File: config.mk
export PLATFORM = asap7
export DESIGN_NAME = pkt_rd_ctrl
export DESIGN_NICKNAME = d
export VERILOG_FILES = /design/src/rtl/pkt_rd_ctrl.sv
export SDC_FILE = /design/constraint.sdc
export NUM_CORES = 1
export LEC_CHECK = 0
export ABC_AREA = 1
export BUFFER_PORTS_ARGS = -buffer_cell BUFx2_ASAP7_75t_R
export CORE_MARGIN = 1.2
export CORE_UTILIZATION = 40
export CORNER = WC
export CTS_BUF_LIST = BUFx8_ASAP7_75t_R
export DETAILED_ROUTE_END_ITERATION = 10
export GPL_ROUTABILITY_DRIVEN = 1
export PLACE_DENSITY_LB_ADDON = 0.1
export SLEW_MARGIN = 15
export SYNTH_ARGS = -nofsm -noshare
export SYNTH_HDL_FRONTEND = slang
export SYNTH_SLANG_ARGS = --single-unit
export TNS_END_PERCENT = 100
File: constraint.sdc
# times in ps, capacitances in fF
create_clock -name clk -period 2160 [get_ports clk]
set_clock_uncertainty 20 [all_clocks]
set_input_delay 216 -clock clk [delete_from_list [all_inputs] [get_ports clk]]
set_output_delay 216 -clock clk [all_outputs]
set_load 1 [all_outputs]
File: src/rtl/pkt_rd_ctrl.sv
//==============================================================================
// pkt_rd_ctrl: credit-limited Avalon-MM burst reader that streams a packet's
// words into the shared packet FIFO.  Rev 1.0
//==============================================================================
`timescale 1ns/1ps
`default_nettype none

module pkt_rd_ctrl #(
  parameter int BURST_SIZE_WORDS      = 4,
  parameter int FIFO_DEPTH            = 512,
  parameter int MAX_OUTSTANDING_WORDS = 16
) (
  input  logic        clk,
  input  logic        reset,
  input  logic        start,
  input  logic [31:0] pkt_begin,
  input  logic [31:0] pkt_end,
  output logic        busy,
  output logic        done,
  output logic        len_err,
  output logic        wr_ctrl,
  output logic [31:0] fifo_in,
  output logic        wr_to_fifo,
  input  logic        full,
  input  logic [8:0]  usedw,
  output logic [31:0] address,
  output logic        read,
  output logic [15:0] burstcount,
  input  logic        waitrequest,
  input  logic [31:0] readdata,
  input  logic        readdatavalid
);

  localparam logic [1:0] c_IDLE  = 2'd0;
  localparam logic [1:0] c_REQ   = 2'd1;
  localparam logic [1:0] c_DRAIN = 2'd2;
  localparam logic [1:0] c_FLUSH = 2'd3;

  localparam logic [31:0] c_BURST    = 32'(BURST_SIZE_WORDS);
  localparam logic [31:0] c_FIFO_LIM = 32'(FIFO_DEPTH - 1);
  localparam logic [31:0] c_MAX_OUT  = 32'(MAX_OUTSTANDING_WORDS);

  logic [1:0]  r_state;
  logic        r_busy;
  logic        r_done;
  logic        r_len_err;
  logic        r_wr_ctrl;
  logic        r_read;
  logic [31:0] r_address;
  logic [15:0] r_burstcount;
  logic [31:0] r_next_addr;
  logic [31:0] r_req_left;
  logic [15:0] r_outstanding;

  logic [31:0] w_diff;
  logic        w_neg;
  logic [31:0] w_total;
  logic [31:0] w_bw;
  logic        w_credit_ok;
  logic        w_accept;
  logic        w_wr;
  logic [15:0] w_out_nxt;
  logic        w_unused_full;

  assign w_diff  = pkt_end - pkt_begin;
  assign w_neg   = pkt_end < pkt_begin;
  // ceil(len/4) without a 33-bit intermediate
  assign w_total = w_neg ? 32'd0 : ({2'b00, w_diff[31:2]} + {31'd0, |w_diff[1:0]});

  assign w_bw = (r_req_left < c_BURST) ? r_req_left : c_BURST;

  // Reserve FIFO room for every word already requested plus the new burst
  assign w_credit_ok = (({23'd0, usedw} + {16'd0, r_outstanding} + w_bw) <= c_FIFO_LIM) &&
                       (({16'd0, r_outstanding} + w_bw) <= c_MAX_OUT);

  assign w_accept  = r_read & ~waitrequest;
  assign w_wr      = readdatavalid & r_busy;
  assign w_out_nxt = r_outstanding + (w_accept ? r_burstcount : 16'd0) - {15'd0, w_wr};

  // Credit accounting makes a full FIFO unreachable, so full carries no control role
  assign w_unused_full = full;

  assign busy       = r_busy;
  assign done       = r_done;
  assign len_err    = r_len_err;
  assign wr_ctrl    = r_wr_ctrl;
  assign read       = r_read;
  assign address    = r_address;
  assign burstcount = r_burstcount;
  assign wr_to_fifo = w_wr;
  assign fifo_in    = w_wr ? readdata : 32'd0;

  always_ff @(posedge clk) begin
    if (!reset) begin
      r_state       <= c_IDLE;
      r_busy        <= 1'b0;
      r_done        <= 1'b0;
      r_len_err     <= 1'b0;
      r_wr_ctrl     <= 1'b0;
      r_read        <= 1'b0;
      r_address     <= 32'd0;
      r_burstcount  <= 16'd0;
      r_next_addr   <= 32'd0;
      r_req_left    <= 32'd0;
      r_outstanding <= 16'd0;
    end else begin
      r_done        <= 1'b0;
      r_wr_ctrl     <= 1'b0;
      r_outstanding <= w_out_nxt;

      case (r_state)
        c_IDLE: begin
          if (start) begin
            r_next_addr   <= {pkt_begin[31:2], 2'b00};
            r_req_left    <= w_total;
            r_len_err     <= w_neg;
            r_busy        <= 1'b1;
            r_wr_ctrl     <= 1'b1;
            r_outstanding <= 16'd0;
            r_state       <= (w_total == 32'd0) ? c_FLUSH : c_REQ;
          end
        end

        c_REQ: begin
          if (r_read) begin
            if (!waitrequest) begin
              r_read      <= 1'b0;
              r_next_addr <= r_next_addr + {14'd0, r_burstcount, 2'b00};
              r_req_left  <= r_req_left - {16'd0, r_burstcount};
              if (r_req_left == {16'd0, r_burstcount}) begin
                r_state <= c_DRAIN;
              end
            end
          end else if (w_credit_ok) begin
            r_read       <= 1'b1;
            r_address    <= r_next_addr;
            r_burstcount <= w_bw[15:0];
          end
        end

        c_DRAIN: begin
          if (w_out_nxt == 16'd0) begin
            r_state <= c_FLUSH;
            r_done  <= 1'b1;
          end
        end

        c_FLUSH: begin
          // The done cycle is spent in FLUSH; busy falls on the way out
          if (r_done) begin
            r_state <= c_IDLE;
            r_busy  <= 1'b0;
          end else begin
            r_done <= 1'b1;
          end
        end

        default: r_state <= c_IDLE;
      endcase
    end
  end

endmodule

`default_nettype wire

# Word level (Yosys, flattened, before mapping)
# Index checks and enable logic that the tools add are counted.
# W data, S select, Z words.
classes:
  add_sub_neg: 9
  magnitude_cmp: 4
  eq_ne: 10
  muxes: 32
  bitwise: 4
  reduce_logical: 13
ops:
  columns: ["operator", "count"]
  rows:
  - ["$mux W32", 8]
  - ["$pmux W32 S2", 2]
  - ["$mux W16", 3]
  - ["$add A16 B32 Y32", 1]
  - ["$add A17 B32 Y32", 1]
  - ["$add A32 B18 Y32", 1]
  - ["$eq A32 B16 Y1", 1]
  - ["$le A32 B5 Y1 const B", 1]
  - ["$le A32 B9 Y1 const B", 1]
  - ["$logic_not A32 Y1", 1]
  - ["$lt A32 B3 Y1 const B", 1]
  - ["$lt A32 B32 Y1", 1]
  - ["$sub A32 B16 Y32", 1]
  - ["$sub A32 B32 Y32", 1]
  - ["$add A30 B1 Y31", 1]
  - ["$mux W31", 1]
  - ["$add A9 B16 Y17", 1]
  - ["$add A16 B16 Y16", 1]
  - ["$logic_not A16 Y1", 1]
  - ["$sub A16 B1 Y16", 1]
  - ["$mux W2", 7]
  - ["$ne A2 B2 Y1 const B", 6]
  - ["$mux W1", 8]
  - ["$pmux W2 S4", 1]
  - ["other kinds (13)", 20]
word_totals:
  regBits: 135
  in_bits: 111
  out_inout_bits: 86
  word_cells: 83

# Longest topological paths before layout
# Gate-level depths: netlist of the first run.
depth:
  ltp_word: 8
  mapped_depth: 22

# Least setup slack after synthesis of the first run
# Ideal clock, no wire load.
synth_path:
  path_kind: "input-to-reg"
  start: "in pkt_begin[2]"
  end: "reg r_req_left[28]"
  setup_time_ps: 28.3
  arrival_ps: 826.8
  required_time_ps: 2111.7
  slack_ps: 1284.9
  stages: 18
  n_path_buf: 1
  cell_sequence: "BUFx3 XNOR2x2 NAND2x1 OAI21x1 XOR2x2 NOR2x2 NAND3x2 NOR2x2 INVx1 NOR2x1 NAND2x1 INVx1 NAND2x1 NOR2x1 AOI21x1 OA21x2 OA21x2 OA21x2"
synth_via:
  elab_chain_cells: 5
  word_cells_on_any_way: 6
  cone_classes: "2 x add/sub; 1 x order compare; 3 x mux"
synth_rtl:
  columns: ["item", "line_no", "source"]
  rows:
  - ["start, declared", "16", "input logic [31:0] pkt_begin,"]
  - ["$sub A32 B32 Y32", "65", "assign w_diff = pkt_end - pkt_begin;"]
  - ["$add A30 B1 Y31", "68", "assign w_total = w_neg ? 32'd0 : ({2'b00, w_diff[31:2]} + {31'd0, |w_diff[1:0]});"]
  - ["$mux W31 *", "68", null]
  - ["$mux W32 *", "113", "if (start) begin"]
  - ["$pmux W32 S2 *", "111", "case (r_state)"]
  - ["end signal, assigned", "115", "r_req_left <= w_total;"]
  - ["end signal, assigned", "129", "r_req_left <= r_req_left - {16'd0, r_burstcount};"]
  - ["end, declared", "52", "logic [31:0] r_req_left;"]
# Every way passes the cells marked *; elsewhere a longest branch is shown, timed or not. The select of a mux whose other input is x is not followed.
# A chain may end at the register's enable or synchronous reset.

# Worst setup path after layout of the first run
layout_path:
  start: "reg r_req_left[16]"
  end: "reg r_address[31] (netlist: address[31])"
layout_via:
  elab_chain_cells: 6
  word_cells_on_any_way: 8
  cone_classes: "2 x add/sub; 3 x order compare; 1 x mux; 2 x reduce/logical"
layout_rtl:
  columns: ["item", "line_no", "source"]
  rows:
  - ["$lt A32 B3 Y1 *", "70", "assign w_bw = (r_req_left < c_BURST) ? r_req_left : c_BURST;"]
  - ["$mux W32 *", "70", null]
  - ["via w_bw[1]", "58", "logic [31:0] w_bw;"]
  - ["$add A17 B32 Y32 / $add A16 B32 Y32 (equally long branches)", "73, 74", null]
  - ["$le A32 B9 Y1 / $le A32 B5 Y1 (equally long branches)", "73, 74", null]
  - ["$logic_and A1 B1 Y1 *", "73", "assign w_credit_ok = (({23'd0, usedw} + {16'd0, r_outstanding} + w_bw) <= c_FIFO_LIM) &&"]
  - ["$reduce_and A3 Y1 (no line) *", null, null]
  - ["end signal, assigned", "136", "r_address <= r_next_addr;"]
  - ["end, declared", "49", "logic [31:0] r_address;"]
# The timed path passes the listed nets; every way through them passes the cells marked *.

==> results.yml, run 1 <==
timing:
  fin_setup_tns_ps: 0
  rsz0062_at_grt: "false"
  final.period_utilization_pct: 48.25
  tightest_slew_ps: 230.3
  setup_viol: 0
  slew_viol_final: 0
  hold_violations: 0
  maxSlewHeadroom_pct: 28.02
  clock.fmax_mhz: 959.5
  fin_ws_ps: 1118
  fin_crit_ps: 1042
placement:
  gp_congestion: 0.5541
  place_ws_ps: 1113
  post-dp-hpwl_um: 4266
  io_buffers: 180
route:
  dr_wl_m4_um: 371
  wl_m2_um: 2191
  vias: 15806
  firstDrtPassIters: 4
  wl_m3_um: 2374
  drt-total-wl_um: 5057
  drt_iter0_markers: 209
  vias_per_cell: 6.994
  drc: 0
  ant_nets: 0
  wl_per_cell_um: 2.238
final_layout:
  final_nets: 2197
  nFillCells: 2873
  antenna-diode-count: 0
  area_delta_synth_final_pct: 7.847
  drive_gt1_share_pct: 28.20
critical_path:
  slowest_delay_ps: 118
  crit_fanout: 18
  start_kind: "flop"
  crit_path_top_delay_cell: "BUFx2"
  crit_arrival_ps: 1090
  critPathKind: "reg2reg"
  crit_family: "simple AND/OR/NAND/NOR gates"
  crit_buf_inv: 2
  path_cells: "AND2x4 -> AND3x2 -> AND3x1 -> AND4x1 -> AND3x1 -> AND2x2 -> FAx1 -> AOI21x1 -> OAI21x1 -> AOI21x1 -> AOI21x1 -> OAI21x1 -> XOR2x2 -> INVx1 -> NAND2x1 -> NOR3x2 -> BUFx2 -> NOR2x1 -> NOR2x2"
  path_common_cell: "AOI21x1"
  cp-end-kind: "flop"
  required_ps: 2208
synth:
  avgSynthCellArea_um2: 0.1089
  ys_async_sr_fraction_pct: 0
  yosysSeqAreaShare_pct: 16.23
  synth-main-ff-cell: "DFFHQNx1"
  synth_area_um2: 212.0
  synthCells: 1946
  synth_cell_types: 45
  ys_seq_elements: 118
  ys_warn_count: 1
cts:
  root_buffer: "BUFx8"
  cts_resized: 0
  ctsHoldBuffers: 0
  clock_path_buffers: 2
  worstSkewPairLatency_ps: 91
  cts_setup_buffers: 0
  cts_tree: "done"
  cts_buffers: 17
  htreeDepth: 4
  clkSinkCount: 118
  clk_pin_slew_worst_paths_ps: 23
grt:
  grt_start_max_net_pins: 73
  grt_pass1_wl_um: 7810
  grt_usage_pct: 9.502
  overflow: 0
  first_global_vias: 14725
floorplan:
  die_x_um: 25.42
  rows: 84
  io_pins: 197
  die_h_um: 25.42
  core_area_um2: 520.5
  initial_utilization_pct: 40.73
  floorplan.die_area_um2: 646.2
min_path:
  holdCritPathClass: "reg2reg"
pwr:
  p_per_area_nw_per_um2: 1734
  peakVddDrop_v: 0.0006416
  leakage_nw: 2568
run_status:
  outcome: "finished, final reports clean"
run:
  cap_violations: 0
[registers in the layout, indices dropped and copies added (netlist names)]
signal / cells
wr_ctrl: 1
busy: 1
r_req_left: 32
burstcount: 3
r_next_addr: 30
len_err: 1
address: 30
r_state: 2
r_outstanding: 16
read: 1
done: 1
[power breakdown]
group	leakage [nW]	total (mW)	internal, mW	switching [mW]
Sequential	313	0.0922	0.0768	0.0151
Combinational	2170	0.256	0.114	0.140
Clock	80.5	0.0482	0.0263	0.0218
[per-stage QoR]
| step | hold slack, ps | util (%) | instance area, um^2 | instances | total power, mW |
|---|---|---|---|---|---|
| 2_1_floorplan | 70.21 | - | 212.6 | 1960 | 0.3203 |
| 3_5_place_dp | 74.76 | 43.07 | 224.2 | 2228 | 0.3505 |
| 6_report | 76.23 | 43.92 | 228.6 | 2260 | 0.3964 |
| 5_1_grt | 80.64 | 43.92 | 228.6 | 2260 | 0.4150 |
| 4_1_cts | 75.82 | 43.92 | 228.6 | 2260 | 0.3988 |
| 3_3_place_gp | 73.59 | 43.07 | 224.2 | 2228 | 0.3498 |
[cells by family after synthesis]
logic type	Yosys count	synth area share, %
AOI/OAI and AO/OA	505	26.47
xor gates and xnor gates	146	11.05
adders and majority gates	8	0.7360
buffers and inverters	362	9.148
DFF	118	16.23
other	1	0.02063
and+or+nand+nor	806	36.35
[per-layer routing]
layer | track usage, % | vias to the layer above
M5 | 1.901 | 2
M1 | - | 6499
M6 | 0 | 0
M7 | 0 | -
M2 | 23.69 | 8575
M4 | 1.829 | 109
M3 | 18.66 | 621
[synth_stat cells, types with 6 or more instances]
library cell | n | share of area (%)
OA211x2 | 12 | 0.66
BUFx3 | 7 | 0.29
AOI21x1 | 156 | 8.6
OAI21x1 | 140 | 7.7
NOR3x1 | 12 | 0.91
OA21x2 | 60 | 2.9
OR2x2 | 11 | 0.45
AO221x1 | 10 | 0.69
INVx2 | 7 | 0.19
AO32x1 | 9 | 0.50
AND3x1 | 93 | 3.8
AND2x2 | 81 | 3.3
AND5x1 | 6 | 0.33
OR3x1 | 24 | 0.99
INVx1 | 263 | 5.4
FAx1 | 7 | 0.67
DFFHQNx1 | 118 | 16
NOR2x1 | 284 | 12
AO21x1 | 102 | 4.2
NAND3x1 | 31 | 2.3
NOR2x2 | 32 | 2.2
BUFx6f | 8 | 0.55
XOR2x2 | 103 | 7.8
BUFx2 | 74 | 2.5
XNOR2x2 | 43 | 3.3
NAND2x1 | 210 | 8.7
AND4x1 | 7 | 0.34
[layout make-up]
cell class                      instances  area (um^2)  area share, %
Sequential cell                       118        34.41          15.05
Inverter                              271        12.06          5.274
Timing Repair Buffer                  191        14.01          6.129
Clock inverter                         12       0.9477         0.4145
Clock buffer                           20        3.499          1.531
Multi-Input combinational cell       1465        158.1          69.17
Tie cell                               15       0.6561         0.2870
Tap cell                              168        4.899          2.143
[worst register-to-register path, stage delays in order, from the launching register on]
cell and delay (ps):
DFFHQNx1 100, AND2x4 42, AND3x2 47, AND3x1 51, AND4x1 58, AND3x1 70, AND2x2 54, FAx1 76
AOI21x1 33, OAI21x1 23, AOI21x1 22, AOI21x1 26, OAI21x1 24, XOR2x2 48, INVx1 18, NAND2x1 22
NOR3x2 78, BUFx2 125, NOR2x1 62, NOR2x2 21
[cells in the final DEF (no fill, tap or decap), types with 7 or more instances in the layout]
master	instances
BUFx8	20
OA21x2	60
AOI21x1	156
OA211x2	12
NOR2x1	284
FAx1	7
INVx1	261
AND4x1	7
OR2x2	11
BUFx2	187
NAND2x1	210
AND2x2	81
AO32x1	9
AND3x1	93
XOR2x2	103
INVx2	10
XNOR2x2	43
NOR3x1	12
NOR2x2	32
AO221x1	10
NAND3x1	31
OR3x1	24
DFFHQNx1	118
OAI21x1	140
TIELOx1	15
AO21x1	102
[final timing paths]
path	endpoint	from	slack, ps	cells past startpoint
worst min register to register	r_req_left[9]$_SDFFE_PN0P_	r_req_left[9]$_SDFFE_PN0P_	76	1
worst max-delay path	address[31]$_SDFFE_PN0P_	r_req_left[16]$_SDFFE_PN0P_	1118	19
worst max register to register	address[31]$_SDFFE_PN0P_	r_req_left[16]$_SDFFE_PN0P_	1118	19
worst min-delay path	r_req_left[9]$_SDFFE_PN0P_	r_req_left[9]$_SDFFE_PN0P_	76	1
No activity file was read; power rests on OpenSTA's default activity.
==> run 2, diff against run 1 <==
ABC_AREA = 0   (was 1)
clock period = 853 ps   (was 2160 ps; I/O delays follow)
==> run 2 against run 1 <==
  * The run now ends with setup timing unresolved
  * Power is 110% higher
  * Via count is 2.6% higher
  * Cell count is 2.7% lower
  * Combinational power is 100% higher
  * Worst setup slack worse by 1300 ps
  * Synthesized cell count is 20% lower
  * Critical path type unchanged
  * Critical endpoint is now address[5]$_SDFFE_PN0P_
  * Largest cell class unchanged
==> results.yml, run 2 <==
pwr:
  p_per_area_nw_per_um2: 3769
  leakage_nw: 2859
  peakVddDrop_v: 0.002275
  power_mw: 0.8455
route:
  wl_per_cell_um: 2.280
  drt_iter0_markers: 379
  firstDrtPassIters: 4
  drt-total-wl_um: 5016
  vias_per_cell: 7.373
  wl_m2_um: 2050
  wl_m3_um: 2450
  vias: 16221
  ant_nets: 0
  drc: 0
  dr_wl_m4_um: 430
cts:
  cts_tree: "done"
  cts_buffers: 17
  clk_pin_slew_worst_paths_ps: 22
  root_buffer: "BUFx8"
  worstSkewPairLatency_ps: 91
  clkSinkCount: 118
  ctsHoldBuffers: 0
  htreeDepth: 4
  clock_path_buffers: 2
timing:
  final.period_utilization_pct: 116.7
  setup_viol: 39
  fin_ws_ps: -142.4
  maxSlewHeadroom_pct: 24.12
  hold_violations: 0
  rsz0062_at_grt: "true"
  fin_setup_tns_ps: -4827
  slew_viol_final: 0
  tightest_slew_ps: 242.8
  clock.fmax_mhz: 1005
  fin_crit_ps: 995.4
  hold-worst-slack_ps: 60.03
grt:
  grt_start_max_net_pins: 60
  grt_pass1_wl_um: 7603
  overflow: 0
  grt_usage_pct: 10.57
  first_global_vias: 14500
synth:
  synth_cell_types: 43
  ys_async_sr_fraction_pct: 0
  avgSynthCellArea_um2: 0.1152
  yosysSeqAreaShare_pct: 19.20
  synth_simple_gate_area_share_pct: 29.69
  netlist_top_cells_count: "INVx1 (153), BUFx2 (128), AND3x1 (124)"
  yosysMostFrequentCell: "INVx1"
  synth_top_area_cell: "DFFHQNx1"
  synth-xor-area-share_pct: 11.04
  ys_warn_count: 1
  synth_area_um2: 179.2
  synth_comb_area_leader: "simple AND/OR/NAND/NOR gates"
  synth_top_area_share_pct: 19.20
  synthTopCellsByArea: "DFFHQNx1 (19%), XNOR2x2 (7.9%), AND3x1 (6.1%), AND2x2 (5.3%), BUFx2 (5.2%)"
  ys_seq_elements: 118
  synthAdderAreaFrac_pct: 2.188
  synth-main-ff-cell: "DFFHQNx1"
  synth-compound-area-share_pct: 28.55
  synthCells: 1556
final_layout:
  multi_input_area_um2: 128.9
  seq_area_um2: 34.41
  stdcell_area_um2: 224.3
  largest_reg_flops: 32
  area_delta_synth_final_pct: 25.16
  layout_common_cells: "BUFx2 (515), INVx1 (151), AND3x1 (121), DFFHQNx1 (118), AND2x2 (107)"
  final_nets: 2151
  final_common_cell: "BUFx2"
  regMostFlops: "r_req_left"
  nFillCells: 2589
  drive_gt1_share_pct: 53.62
  antenna-diode-count: 0
floorplan:
  io_pins: 197
  core_area_um2: 439.0
  die_x_um: 23.57
  initial_utilization_pct: 40.83
  floorplan.die_area_um2: 555.5
  die_h_um: 23.57
  rows: 77
placement:
  post-dp-hpwl_um: 4110
  placed_area_um2: 217.1
  io_buffers: 180
  gp_congestion: 0.5852
critical_path:
  crit_family: "simple AND/OR/NAND/NOR gates"
  required_ps: 915
  cp-end-kind: "flop"
  crit_buf_inv: 2
  crit_fanout: 6
  crit_path_top_delay_cell: "DFFHQNx1"
  slowest_delay_ps: 85
  critPathKind: "reg2reg"
  start_kind: "flop"
  path_cells: "AND4x1 -> AND4x1 -> AND4x1 -> AND3x2 -> FAx1 -> BUFx2 -> NOR2x1 -> AND2x2 -> OA21x2 -> OR4x1 -> OA21x2 -> AO21x1 -> AND2x2 -> OAI21x1 -> OA22x2 -> XNOR2x2 -> AND5x2 -> BUFx6f -> OR2x2 -> OA211x2"
  path_common_cell: "AND4x1"
  r2r_slack_ps: -142
  crit_arrival_ps: 1058
run_status:
  outcome: "finished, violations left"
  violations: "setup timing"
run:
  cap_violations: 0
min_path:
  holdCritPathClass: "in2reg"
==> run 2: cell types whose count changed after synthesis, moves of 35 or more <==
cell     change
AO32x1      +35
AOI21x1    -139
BUFx2       +54
INVx1      -110
NAND2x1    -138
NOR2x1     -211
OA211x2     +46
OAI21x1    -117
XNOR2x2     +45
XOR2x2      -72
==> run 2: kinds of logic (layout without fill, tap and decap cells) <==
family	count (synthesis)	after routing
other cells	1	15
xor+xnor	123	123
simple gates	578	579
flops	118	118
fa+ha+maj	26	26
compound gates	424	424
buf+inv	286	761
==> run 2: worst paths after layout <==
path                                    start                            to  cells after the start
hold reg to reg          len_err$_SDFFE_PN0P_          len_err$_SDFFE_PN0P_                      1
hold / removal                  pkt_begin[30]  r_next_addr[30]$_SDFFE_PN0P_                      3
setup / recovery  r_req_left[22]$_SDFFE_PN0P_       address[5]$_SDFFE_PN0P_                     20
setup reg to reg  r_req_left[22]$_SDFFE_PN0P_       address[5]$_SDFFE_PN0P_                     20
==> run 2: timing repair <==
| item | 4_1_cts | 5_1_grt |
|---|---|---|
| gates resized for setup | 31 | 4 |
| setup buffers | 7 | 4 |
| pin swaps | 43 | 15 |
| endpoints found under the hold margin | 0 | 0 |
| cloned | 4 | 0 |
| setup endpoints to repair | 40 | 41 |
==> run 2: per-stage QoR <==
step	utilization, %	cells	setup slack, ps
final	51.11	2200	-142.4
after global routing	51.11	2200	-178.8
after CTS	51.02	2196	-140.7
after detailed placement	49.45	2153	-149.3
after global placement	49.45	2153	-143.5
after floorplan	-	1570	-182.3
==> run 2: area by class of cell <==
type | instances | share of cell area (%)
Clock buffer | 21 | 1.638
Clock inverter | 11 | 0.4809
Inverter | 153 | 3.003
Multi-Input combinational cell | 1152 | 57.44
Sequential cell | 118 | 15.34
Tap cell | 154 | 2.002
Tie cell | 15 | 0.2925
Timing Repair Buffer | 576 | 19.80
==> run 2: worst min-delay path: cells and delay by family <==
family                 cells  cell delay, ps
AOI/OAI and AO/OA          2              69
buffers and inverters      1              35
==> run 2: power by group <==
| part | internal [mW] | switching [mW] | total [mW] |
|---|---|---|---|
| clock | 0.0692 | 0.0556 | 0.125 |
| sequential | 0.179 | 0.0189 | 0.198 |
| combinational | 0.288 | 0.232 | 0.522 |
| total | 0.536 | 0.306 | 0.846 |
==> run 2: per-layer routing <==
metal	part of all wire, %	track usage, %	up-vias
M1	-	-	6428
M2	41	24.90	8894
M3	49	21.98	795
M4	8.6	2.697	104
M5	1.7	1.449	0
M6	0	0	0
M7	0	0	-
